===== src/rtl/pipeline_run_controller.sv =====
// ============================================================================
// Module   : pipeline_run_controller
// Brief    : Run/step/dump controller for a pipelined core with register-file
//            dump port. Define PIPELINE_CYCLE_COUNTER_EN to build the enabled
//            cycle counter; otherwise o_cycle_count is tied to zero.
// Revision : 1.0 - initial release
// ============================================================================
`default_nettype none

module pipeline_run_controller #(
   parameter int STEP_CYCLES = 1
) (
   input  logic        clk,
   input  logic        i_rst_n,
   input  logic        i_cmd_valid,
   input  logic [1:0]  i_cmd,
   output logic        o_cmd_ready,
   input  logic        i_halt,
   output logic        o_pipe_enable,
   output logic        o_pipe_flush,
   output logic        o_dbg_sel,
   output logic [4:0]  o_dbg_addr,
   output logic        o_dump_valid,
   input  logic        i_dump_ready,
   output logic [2:0]  o_state,
   output logic [31:0] o_cycle_count
);

   typedef enum logic [2:0] {
      ST_IDLE = 3'd0,
      ST_RUN  = 3'd1,
      ST_STEP = 3'd2,
      ST_DUMP = 3'd3,
      ST_DONE = 3'd4
   } state_t;

   localparam logic [1:0] CMD_RUN  = 2'b00;
   localparam logic [1:0] CMD_STEP = 2'b01;
   localparam logic [1:0] CMD_DUMP = 2'b10;
   localparam logic [1:0] CMD_STOP = 2'b11;
   localparam logic [7:0] STEP_LOAD = 8'(STEP_CYCLES);

   state_t     state_q, state_d;
   logic [7:0] step_cnt_q, step_cnt_d;
   logic [4:0] dbg_addr_q, dbg_addr_d;
   logic       ret_done_q, ret_done_d;
   logic       flush_q, flush_d;

   logic       cmd_ready;
   logic       cmd_fire;
   logic       pipe_enable;
   logic       in_dump;

   assign cmd_ready   = (state_q == ST_IDLE) || (state_q == ST_RUN) || (state_q == ST_DONE);
   assign cmd_fire    = i_cmd_valid && cmd_ready;
   assign pipe_enable = (state_q == ST_RUN) || (state_q == ST_STEP);
   assign in_dump     = (state_q == ST_DUMP);

   always_comb begin
      state_d    = state_q;
      step_cnt_d = step_cnt_q;
      dbg_addr_d = dbg_addr_q;
      ret_done_d = ret_done_q;
      flush_d    = 1'b0;
      case (state_q)
         ST_IDLE: begin
            if (cmd_fire) begin
               if (i_cmd == CMD_RUN) begin
                  state_d = ST_RUN;
               end else if (i_cmd == CMD_STEP) begin
                  state_d    = ST_STEP;
                  step_cnt_d = STEP_LOAD;
               end else if (i_cmd == CMD_DUMP) begin
                  state_d    = ST_DUMP;
                  ret_done_d = 1'b0;
                  dbg_addr_d = 5'd0;
               end
            end
         end
         ST_RUN: begin
            // Halt wins over a simultaneous STOP so the halted state is kept.
            if (i_halt) begin
               state_d = ST_DONE;
            end else if (cmd_fire && (i_cmd == CMD_STOP)) begin
               state_d = ST_IDLE;
            end
         end
         ST_STEP: begin
            step_cnt_d = step_cnt_q - 8'd1;
            if (i_halt) begin
               state_d    = ST_DONE;
               step_cnt_d = 8'd0;
            end else if (step_cnt_q <= 8'd1) begin
               state_d    = ST_IDLE;
               step_cnt_d = 8'd0;
            end
         end
         ST_DUMP: begin
            if (i_dump_ready) begin
               if (dbg_addr_q == 5'd31) begin
                  dbg_addr_d = 5'd0;
                  state_d    = ret_done_q ? ST_DONE : ST_IDLE;
               end else begin
                  dbg_addr_d = dbg_addr_q + 5'd1;
               end
            end
         end
         ST_DONE: begin
            if (cmd_fire) begin
               if (i_cmd == CMD_DUMP) begin
                  state_d    = ST_DUMP;
                  ret_done_d = 1'b1;
                  dbg_addr_d = 5'd0;
               end else if (i_cmd == CMD_STOP) begin
                  state_d = ST_IDLE;
                  flush_d = 1'b1;
               end
            end
         end
         default: begin
            state_d = ST_IDLE;
         end
      endcase
   end

   always_ff @(posedge clk or negedge i_rst_n) begin
      if (!i_rst_n) begin
         state_q    <= ST_IDLE;
         step_cnt_q <= 8'd0;
         dbg_addr_q <= 5'd0;
         ret_done_q <= 1'b0;
         flush_q    <= 1'b0;
      end else begin
         state_q    <= state_d;
         step_cnt_q <= step_cnt_d;
         dbg_addr_q <= dbg_addr_d;
         ret_done_q <= ret_done_d;
         flush_q    <= flush_d;
      end
   end

`ifdef PIPELINE_CYCLE_COUNTER_EN
   logic [31:0] cycle_cnt_q, cycle_cnt_d;

   always_comb begin
      cycle_cnt_d = cycle_cnt_q;
      if (flush_q) begin
         cycle_cnt_d = 32'd0;
      end else if (pipe_enable) begin
         cycle_cnt_d = cycle_cnt_q + 32'd1;
      end
   end

   always_ff @(posedge clk or negedge i_rst_n) begin
      if (!i_rst_n) begin
         cycle_cnt_q <= 32'd0;
      end else begin
         cycle_cnt_q <= cycle_cnt_d;
      end
   end

   assign o_cycle_count = cycle_cnt_q;
`else
   assign o_cycle_count = 32'd0;
`endif

   assign o_cmd_ready   = cmd_ready;
   assign o_pipe_enable = pipe_enable;
   assign o_pipe_flush  = flush_q;
   assign o_dbg_sel     = in_dump;
   assign o_dump_valid  = in_dump;
   assign o_dbg_addr    = dbg_addr_q;
   assign o_state       = state_q;

endmodule

`default_nettype wire


===== config.mk =====
export PLATFORM = asap7
export DESIGN_NAME = pipeline_run_controller
export DESIGN_NICKNAME = d
export VERILOG_FILES = /design/src/rtl/pipeline_run_controller.sv
export SDC_FILE = /design/constraint.sdc
export NUM_CORES = 1
export LEC_CHECK = 0
export BUFFER_PORTS_ARGS = -buffer_cell BUFx2_ASAP7_75t_R
export CORE_MARGIN = 3
export CORE_UTILIZATION = 55
export CORNER = TC
export CTS_CLUSTER_SIZE = 8
export DETAILED_ROUTE_END_ITERATION = 12
export PLACE_DENSITY = 0.93
export SLEW_MARGIN = 25
export SYNTH_ARGS = -nofsm -noshare
export SYNTH_HDL_FRONTEND = slang
export SYNTH_SLANG_ARGS = --single-unit

===== constraint.sdc =====
# times in ps, capacitances in fF
create_clock -name clk -period 669 [get_ports clk]
set_clock_uncertainty 15 [all_clocks]
set_input_delay 66.9 -clock clk [delete_from_list [all_inputs] [get_ports clk]]
set_output_delay 66.9 -clock clk [all_outputs]
set_load 2 [all_outputs]

==> flow_summary.yaml, run 1 <==
run_status:
  outcome: "finished clean"
pwr:
  p_clk_share_pct: 11.9
  p_seq_share_pct: 34.1
  p_comb_share_pct: 54.1
  cellLeakagePower_uw: 0.0135
  p_sw_share_pct: 43.7
  p_int_uw: 94.6
  p_switching_uw: 73.5
  peakVddDrop_uv: 1680
  powerDensity_nw_per_um2: 7810
layout:
  regArea_um2: 6.82
  layout_commonest_cell: "TIELOx1"
  drive_gt1_share_pct: 27.7
  fillers: 212
  multi_input_area_um2: 8.75
  final_nets: 199
  antenna_cells: 0
  final_cell_mix: "TIELOx1 (32), BUFx2 (22), DFFASRHQNx1 (18), TIEHIx1 (18), INVx1 (15)"
  areaGrowthSynthToFinish_pct: 9.00
  fin_cells: 233
die:
  initial_core_util_pct: 58.7
  core_um2: 33.7
  design.die.area_um2: 144
  fp-row-count: 21
  fp.dieW_um: 12.0
  ioPinCount: 52
  dieHeight_um: 12.0
routing:
  routedWlPerCell_um: 1.89
  antenna_left: 0
  drc: 0
  wl_m2_um: 148
  wl_m3_um: 182
  num_vias: 1334
  wl_m4_um: 56
  drt-total-wl_um: 441
  viasPerCell: 5.73
  firstDrtPassIters: 2
  drtIter0Drc: 37
synthesis:
  syn_area_um2: 19.8
  synth_cell_type_count: 33
  ys.warnings.count: 1
  avgSynthCellArea_um2: 0.123
  yosys.area.top_type: "DFFASRHQNx1"
  synthTopCellsByArea: "DFFASRHQNx1 (35%), BUFx2 (13%), AND2x2 (4.4%), XNOR2x2 (4.1%), OA21x2 (3.6%)"
  yosysSeqAreaShare_pct: 34.5
  syn_inst: 161
  ys_seq_elements: 18
  synth.top_cell.area_share_pct: 34.5
placed_design:
  dpl.cell_count: 229
  io_buffers: 19
  place.gp.congestion: 0.489
  dp_slack_ps: 351
  dpl.hpwl_um: 379
sta:
  maxSlewHeadroom_pct: 70.4
  setup_ws_ps: 301
  fin_crit_sh_pct: 55.0
  fmax_mhz: 2720
  grt_setup_unrepaired: "no"
  hold_viol: 0
  worst_slew_pin_slew_ps: 94.6
  fin_setup_tns_ps: 0
  final-max-slew-violation-count: 0
  min_period_ps: 368
  timing.hold.ws_ps: 8.88
  finalSetupViolCount: 0
worst_setup_path:
  timing.rr.start: "o_state[2]$_DFFE_PN0P_"
  worst_setup_path_end_kind: "primary output"
  critPathTopFamily: "flip-flops"
  cp.buffers_inverters: 3
  worstPathCellList: "INVx1 > OR3x1 > INVx1 > BUFx2"
  cp-start-kind: "register"
  cpMostUsedCell: "INVx1"
  arrival_ps: 286
  crit_path_top_delay_cell: "DFFASRHQNx1"
  crit_path_max_fanout: 12
  cp.required_ps: 587
  startpoint: "o_state[2]$_DFFE_PN0P_"
  slowest_delay_ps: 101
  crit_type: "register to primary output"
global_route:
  use_m2_pct: 6.72
  grt_pass1_vias: 1267
  busiest_layer: "M2"
  grt_max_degree: 19
  grt_overflow_total: 0
  grt_usage_pct: 3.53
  use_m3_pct: 6.28
  grt.m4_usage_pct: 2.08
  grt_pass1_wl_um: 651
cts:
  hold_buffers: 0
  ctsHtreeMaxLevel: 1
  cts_tree: "built"
  cts.clk_slew.worst_paths_ps: 33
  cts_made_buffers: 3
  cts_root_buffer: "BUFx2"
  cts_sinks: 18
  ctsResizeCount: 0
  postCtsSetupBuffers: 0
  worstSkewPairLatency_ps: 46
  clock_path_buffers: 2
flow_run:
  maxCapViolations: 0
worst_hold_path:
  min_path_type: "input port to async pin"
area by class of cell:
type | instances | share of cell area [%]
Tie cell | 50 | 10.2
Multi-Input combinational cell | 83 | 40.6
Sequential cell | 18 | 31.7
Clock buffer | 4 | 1.83
Timing Repair Buffer | 19 | 6.43
Inverter | 17 | 3.59
Tap cell | 42 | 5.69
cell usage after synthesis:
| master | instances |
|---|---|
| AO21x1 | 4 |
| AO32x1 | 1 |
| BUFx3 | 1 |
| INVx1 | 15 |
| AND3x1 | 7 |
| NOR2x1 | 4 |
| AO221x1 | 1 |
| OA211x2 | 1 |
| AND5x1 | 4 |
| TIELOx1 | 1 |
| DFFASRHQNx1 | 18 |
| AND2x2 | 10 |
| NAND2x1 | 5 |
| AND4x2 | 1 |
| NOR3x1 | 1 |
| AO22x1 | 1 |
| AND4x1 | 4 |
| OR4x1 | 1 |
| INVx2 | 2 |
| OR3x1 | 8 |
| OR5x1 | 2 |
| AOI21x1 | 5 |
| BUFx2 | 36 |
| OR2x2 | 2 |
| XOR2x2 | 1 |
| MAJx2 | 1 |
| BUFx6f | 3 |
| TIEHIx1 | 1 |
| OA21x2 | 7 |
| XNOR2x2 | 5 |
| NAND3x1 | 1 |
| OAI21x1 | 6 |
| BUFx8 | 1 |
logic make-up (layout without fill, tap and decap cells):
kind of cell / Yosys count / after routing / share of synthesized area, %
adders and majority gates: 1 / 1 / 0.664
AOI/OAI and AO/OA: 26 / 26 / 14.5
buffers and inverters: 58 / 40 / 20.7
and+or+nand+nor: 50 / 50 / 24.3
DFF: 18 / 18 / 34.5
xor gates and xnor gates: 6 / 6 / 4.87
other: 2 / 50 / 0.443
power groups by stage:
stage          registers [µW]  logic [µW]  clock network, µW
2_1_floorplan            48.1        96.2                  0
3_3_place_gp             58.0        90.3                  0
3_5_place_dp             58.2        91.1                  0
4_1_cts                  57.3        91.5               20.0
5_1_grt                  58.3        95.8               20.9
6_report                 57.3        90.9               19.9
worst paths after layout:
kind / endpoint / slack [ps] / cells past startpoint
worst max-delay path: o_dump_valid / 301 / 4
worst min-delay path: o_dbg_addr[1]$_DFFE_PN0P_ / 9 / 1
worst max register to register: o_dbg_addr[3]$_DFFE_PN0P_ / 348 / 5
worst min register to register: step_cnt_q[7]$_DFFE_PN0P_ / 49 / 2
max in group asynchronous: step_cnt_q[5]$_DFFE_PN0P_ / 605 / 1
min in group clk: o_pipe_flush$_DFF_PN0_ / 34 / 2
per-stage QoR:
stage / util [%] / power (µW) / cell area, µm²
3_5_place_dp: 62.8 / 149 / 21.1
6_report: 63.9 / 168 / 21.5
3_3_place_gp: 62.8 / 148 / 21.1
2_1_floorplan: - / 144 / 21.9
4_1_cts: 63.9 / 169 / 21.5
5_1_grt: 63.9 / 175 / 21.5
sequential cells by signal, indices dropped and copies added, names as in the netlist:
name and cells:
step_cnt_q 8, o_dbg_addr 5, o_state 3, o_pipe_flush 1, ret_done_q 1
metal layers:
metal / up-vias / part of all wire (%)
M3: 90 / 41
M6: 0 / 0
M5: 0 / 12
M4: 32 / 13
M1: 512 / -
M7: - / 0
M2: 700 / 34
(Power assumes the default switching activity.)
==> run 2: changes to the inputs <==
Settings changed: ABC_AREA set to 1, CORE_UTILIZATION 55 to 48, PLACE_DENSITY 0.93 to 0.85.
Clock period 669 ps to 310 ps, I/O delays scaled along.
==> run 2 against run 1 <==
- via count up 5.5%
- cell area up 16%
- clock power up 120%
- power rose to 3.5 times the previous value
- setup slack worse by 290 ps
- hold slack worse by 3.9 ps
- non-clock buffer count up 7
- area after synthesis up 13%
- routed wire length up 5.7%
- die area up 14%
- critical path depth up 3
==> flow_summary.yaml, run 2 <==
run_status:
  outcome: "finished clean"
routing:
  wl_m2_um: 134
  firstDrtPassIters: 2
  num_vias: 1408
  viasPerCell: 5.33
  wl_m4_um: 71
  drt-total-wl_um: 466
  wl_m3_um: 219
  drtIter0Drc: 23
  antenna_left: 0
  routedWlPerCell_um: 1.77
  drc: 0
layout:
  largest-register: "step_cnt_q"
  drive_gt1_share_pct: 26.4
  antenna_cells: 0
  layout_commonest_cell: "TIELOx1"
  largest_reg_flops: 8
  fin_util_pct: 57.2
  final_cell_mix: "TIELOx1 (32), BUFx2 (25), INVx1 (22), DFFASRHQNx1 (18), TIEHIx1 (18)"
  areaGrowthSynthToFinish_pct: 12.5
  final_nets: 224
synthesis:
  yosys.area.top_type: "DFFASRHQNx1"
  yosysSeqAreaShare_pct: 30.7
  synth_comb_area_leader: "simple AND/OR/NAND/NOR gates"
  avgSynthCellArea_um2: 0.128
  synthFlopType: "DFFASRHQNx1"
  ys.warnings.count: 1
  synthAdderAreaFrac_pct: 0
  syn_inst: 174
  synthXorXnorAreaFrac_pct: 4.33
  synth_compound_area_share_pct: 16.4
  ys_seq_elements: 18
  syn_area_um2: 22.2
  netlist_top_cells_count: "BUFx2 (33), INVx1 (22), DFFASRHQNx1 (18)"
  synth_cell_type_count: 32
  synth_simple_gate_area_share_pct: 28.4
  async_flop_share_pct: 100
  yosysMostFrequentCell: "BUFx2"
  synthTopCellsByArea: "DFFASRHQNx1 (31%), BUFx2 (11%), NAND2x1 (5.5%), NOR2x1 (4.7%), OAI21x1 (4.7%)"
  synth.top_cell.area_share_pct: 30.7
worst_setup_path:
  cp-start-kind: "register"
  crit_path_max_fanout: 8
  r2r_cells: 7
  cp.required_ps: 326
  arrival_ps: 311
  crit_type: "register to register"
  worst_setup_path_end_kind: "register"
  rr_endpoint: "o_dbg_addr[1]$_DFFE_PN0P_"
  timing.rr.start: "o_state[1]$_DFFE_PN0P_"
  r2r_slack_ps: 15
sta:
  fin_crit_sh_pct: 95.2
  timing.hold.ws_ps: 5.01
  hold_viol: 0
  min_period_ps: 295
  grt_setup_unrepaired: "no"
  fmax_mhz: 3390
  maxSlewHeadroom_pct: 73.8
  worst_slew_pin_slew_ps: 84.0
  final-max-slew-violation-count: 0
  fin_setup_tns_ps: 0
  finalSetupViolCount: 0
global_route:
  grt_max_degree: 19
  grt_pass1_vias: 1400
  grt_usage_pct: 3.51
  grt_overflow_total: 0
  grt_pass1_wl_um: 732
die:
  design.die.area_um2: 164
  ioPinCount: 52
  fp.dieW_um: 12.8
  initial_core_util_pct: 50.9
  fp-row-count: 24
  dieHeight_um: 12.8
  core_um2: 43.7
placed_design:
  place.gp.congestion: 0.511
  io_buffers: 19
  dpl.hpwl_um: 403
cts:
  cts.clk_slew.worst_paths_ps: 34
  cts_root_buffer: "BUFx2"
  ctsHtreeMaxLevel: 1
  worstSkewPairLatency_ps: 46
  cts_sinks: 18
  cts_tree: "built"
  ctsResizeCount: 0
  clock_path_buffers: 2
  cts_made_buffers: 3
pwr:
  peakVddDrop_uv: 5400
  cellLeakagePower_uw: 0.0157
  powerDensity_nw_per_um2: 23500
  finalPower_uw: 588
flow_run:
  maxCapViolations: 0
worst_hold_path:
  min_path_type: "input port to async pin"
run 2: changes by cell type in the layout (fill, tap and decap cells not counted), moves of 5 or more:
cell / before / now
INVx1: 15 / 22
NAND3x1: 1 / 6
NAND2x1: 5 / 14
OR3x1: 8 / 2
OAI22x1: 0 / 6
NOR2x1: 4 / 12
AND2x2: 10 / 2
AND3x1: 7 / 2
run 2: timing repair:
action	4_1_cts	5_1_grt
setup buffers	0	0
endpoints found under the hold margin	19	0
setup endpoints to repair	0	0
hold buffers	3	0
run 2: final cells by class:
type                       count  area (µm²)
inverter                      25        1.28
tie                           50        2.19
clock buffer                   4       0.394
sequential                    18        6.82
fill                         256        18.7
timing repair buffer          26        2.01
multi-input combinational     93        10.9
tap                           48        1.40
run 2: cells by family after synthesis:
group                     after synthesis
xor gates and xnor gates                6
and+or+nand+nor                        55
buffers and inverters                  61
other                                   2
DFF                                    18
AOI/OAI and AO/OA                      32
run 2: worst max path at each step:
stage | to | startpoint | slack, ps
2_1_floorplan | o_state[0]$_DFFE_PN0P_ | o_state[2]$_DFFE_PN0P_ | 29
3_3_place_gp | o_state[2]$_DFFE_PN0P_ | o_state[2]$_DFFE_PN0P_ | 21
3_5_place_dp | o_state[2]$_DFFE_PN0P_ | o_state[2]$_DFFE_PN0P_ | 16
4_1_cts | o_dbg_addr[1]$_DFFE_PN0P_ | o_state[0]$_DFFE_PN0P_ | 14
5_1_grt | o_dbg_addr[1]$_DFFE_PN0P_ | o_state[1]$_DFFE_PN0P_ | 5
6_report | o_dbg_addr[1]$_DFFE_PN0P_ | o_state[1]$_DFFE_PN0P_ | 15
run 2: stage by stage:
step           cell area, µm²  setup slack [ps]  std cells
2_1_floorplan            24.3              28.5        222
3_3_place_gp             24.4              20.9        257
3_5_place_dp             24.4              15.7        257
4_1_cts                  25.0              14.1        264
5_1_grt                  25.0              4.77        264
6_report                 25.0              14.8        264
run 2: power breakdown:
group	switching, µW	internal [µW]	leakage, µW
combinational	243	169	0.0124
sequential	30.6	102	0.00280
clock	22.2	20.8	0.000443
run 2: critical path: stages (launching register included):
cell	delay (ps)
DFFASRHQNx1	61
BUFx3	32
NAND2x2	28
NOR2x2	20
AOI21x1	30
OAI21x1	44
OA21x2	38
NOR2x2	10
run 2: per-layer routing:
metal	up-vias	part of all wire, %	GRT usage (%)
M1	548	-	-
M2	749	29	5.80
M3	76	47	6.86
M4	35	15	2.97
M5	0	8.8	1.65
M6	0	0	0
M7	-	0	0
==> run 3: changes to the inputs <==
Settings changed: CORE_UTILIZATION 48 to 53, PLACE_DENSITY 0.85 to 0.89.
Clock period 310 ps to 290 ps, I/O delays scaled along.
==> run 3 against run 2 <==
- cell area up 3.6%
- largest cell class unchanged
- critical endpoint unchanged
- die area decreased by 5.1%
- count of clock-buffer cells in the layout unchanged
- combinational power up 15%
==> flow_summary.yaml, run 3 (synthesized netlist as in run 2, its figures left out) <==
routing:
  viasPerCell: 5.37
  wl_m2_um: 143
  drt-total-wl_um: 472
  firstDrtPassIters: 2
  drc: 0
  wl_m3_um: 209
  routedWlPerCell_um: 1.74
  wl_m4_um: 81
  num_vias: 1455
  antenna_left: 0
  drtIter0Drc: 54
worst_setup_path:
  crit_path_max_fanout: 7
  crit_type: "register to register"
  cp.required_ps: 305
  worst_setup_path_end_kind: "register"
  cp-start-kind: "register"
  arrival_ps: 295
sta:
  grt_setup_unrepaired: "no"
  hold_viol: 0
  finalSetupViolCount: 0
  worst_slew_pin_slew_ps: 79.0
  final-max-slew-violation-count: 0
  setup_ws_ps: 10.8
  maxSlewHeadroom_pct: 75.3
  fmax_mhz: 3580
  min_period_ps: 279
  fin_crit_sh_pct: 96.3
  timing.hold.ws_ps: 3.06
  fin_setup_tns_ps: 0
run_status:
  outcome: "finished clean"
placed_design:
  dpl.hpwl_um: 411
  io_buffers: 19
  place.gp.congestion: 0.507
  dp_slack_ps: 9.09
  dpl.cell_count: 259
layout:
  largest-register: "step_cnt_q"
  regArea_um2: 6.82
  fin_util_pct: 65.0
  final_cell_mix: "TIELOx1 (32), BUFx2 (25), INVx1 (22), DFFASRHQNx1 (18), TIEHIx1 (18)"
  fin_cells: 271
  antenna_cells: 0
  multi_input_area_um2: 11.0
  fillers: 233
  final_nets: 233
  layout_commonest_cell: "TIELOx1"
  drive_gt1_share_pct: 29.8
  largest_reg_flops: 8
  areaGrowthSynthToFinish_pct: 16.5
pwr:
  p_seq_share_pct: 21.3
  cellLeakagePower_uw: 0.0173
  p_clk_share_pct: 6.9
  p_int_uw: 337
  p_switching_uw: 325
  p_sw_share_pct: 49.1
  powerDensity_nw_per_um2: 25500
  p_comb_share_pct: 71.9
  peakVddDrop_uv: 7560
die:
  ioPinCount: 52
  core_um2: 39.9
  fp.dieW_um: 12.5
  design.die.area_um2: 156
  initial_core_util_pct: 55.8
  dieHeight_um: 12.5
  fp-row-count: 23
cts:
  cts_made_buffers: 3
  cts.clk_slew.worst_paths_ps: 32
  ctsHtreeMaxLevel: 1
  worstSkewPairLatency_ps: 45
  cts_tree: "built"
  cts_root_buffer: "BUFx2"
  cts_sinks: 18
  clock_path_buffers: 2
global_route:
  grt_pass1_wl_um: 687
  grt_max_degree: 19
  grt_pass1_vias: 1350
  grt_usage_pct: 3.55
  grt_overflow_total: 0
worst_hold_path:
  min_path_type: "input port to async pin"
flow_run:
  maxCapViolations: 0
run 3: cell count changes in the layout (fill, tap and decap cells not counted), sizes merged:
cell  change
BUF       +9
run 3: metrics by stage:
stage               power [µW]  area [µm²]
floorplan                  548        24.3
global placement           593        24.8
detailed placement         599        24.8
CTS                        646        25.4
global route               689        25.9
finish                     661        25.9
run 3: path summary, 6_finish.rpt:
check,depth (start not counted),slack [ps],endpoint,start
setup / recovery,7,11,o_dbg_addr[1]$_DFFE_PN0P_,o_state[1]$_DFFE_PN0P_
hold / removal,3,3,step_cnt_q[7]$_DFFE_PN0P_,i_rst_n
setup reg to reg,7,11,o_dbg_addr[1]$_DFFE_PN0P_,o_state[1]$_DFFE_PN0P_
hold reg to reg,1,48,step_cnt_q[2]$_DFFE_PN0P_,step_cnt_q[2]$_DFFE_PN0P_
max in group asynchronous,3,234,o_dbg_addr[0]$_DFFE_PN0P_,i_rst_n
min in group clk,4,10,o_pipe_flush$_DFF_PN0_,i_cmd[0]
run 3: critical path, stage by stage (launching register included):
cell,delay [ps]
DFFASRHQNx1,69
BUFx3,26
NAND2x2,20
NOR2x2,20
AOI21x1,28
OAI21x1,38
OA21x2,36
NOR2x2,10
run 3: timing repair:
item,in CTS,in global routing
gates resized for setup,0,2
hold buffers,3,0
endpoints found under the hold margin,19,0
setup buffers,0,5
endpoints found under the setup margin,0,4
run 3: area by class of cell:
class                      count  area share, %
multi-input combinational     93           42.4
sequential                    18           26.3
timing repair buffer          35           11.2
tie                           50           8.44
tap                           46           5.17
inverter                      25           4.95
clock buffer                   4           1.52
run 3: power groups by stage:
stage                     Sequential, µW  Clock [µW]  Combinational, µW
after CTS                            140        46.1                459
after detailed placement             142           0                457
after global routing                 143        48.0                498
after floorplan                      142           0                406
final                                141        45.5                475
after global placement               142           0                451
run 3: layer usage:
metal / track usage [%] / part of all wire (%) / up-vias
M1: - / - / 566
M2: 6.35 / 30 / 757
M3: 6.73 / 44 / 101
M4: 3.04 / 17 / 31
M5: 1.35 / 8.1 / 0
M6: 0 / 0 / 0
M7: 0 / 0 / -
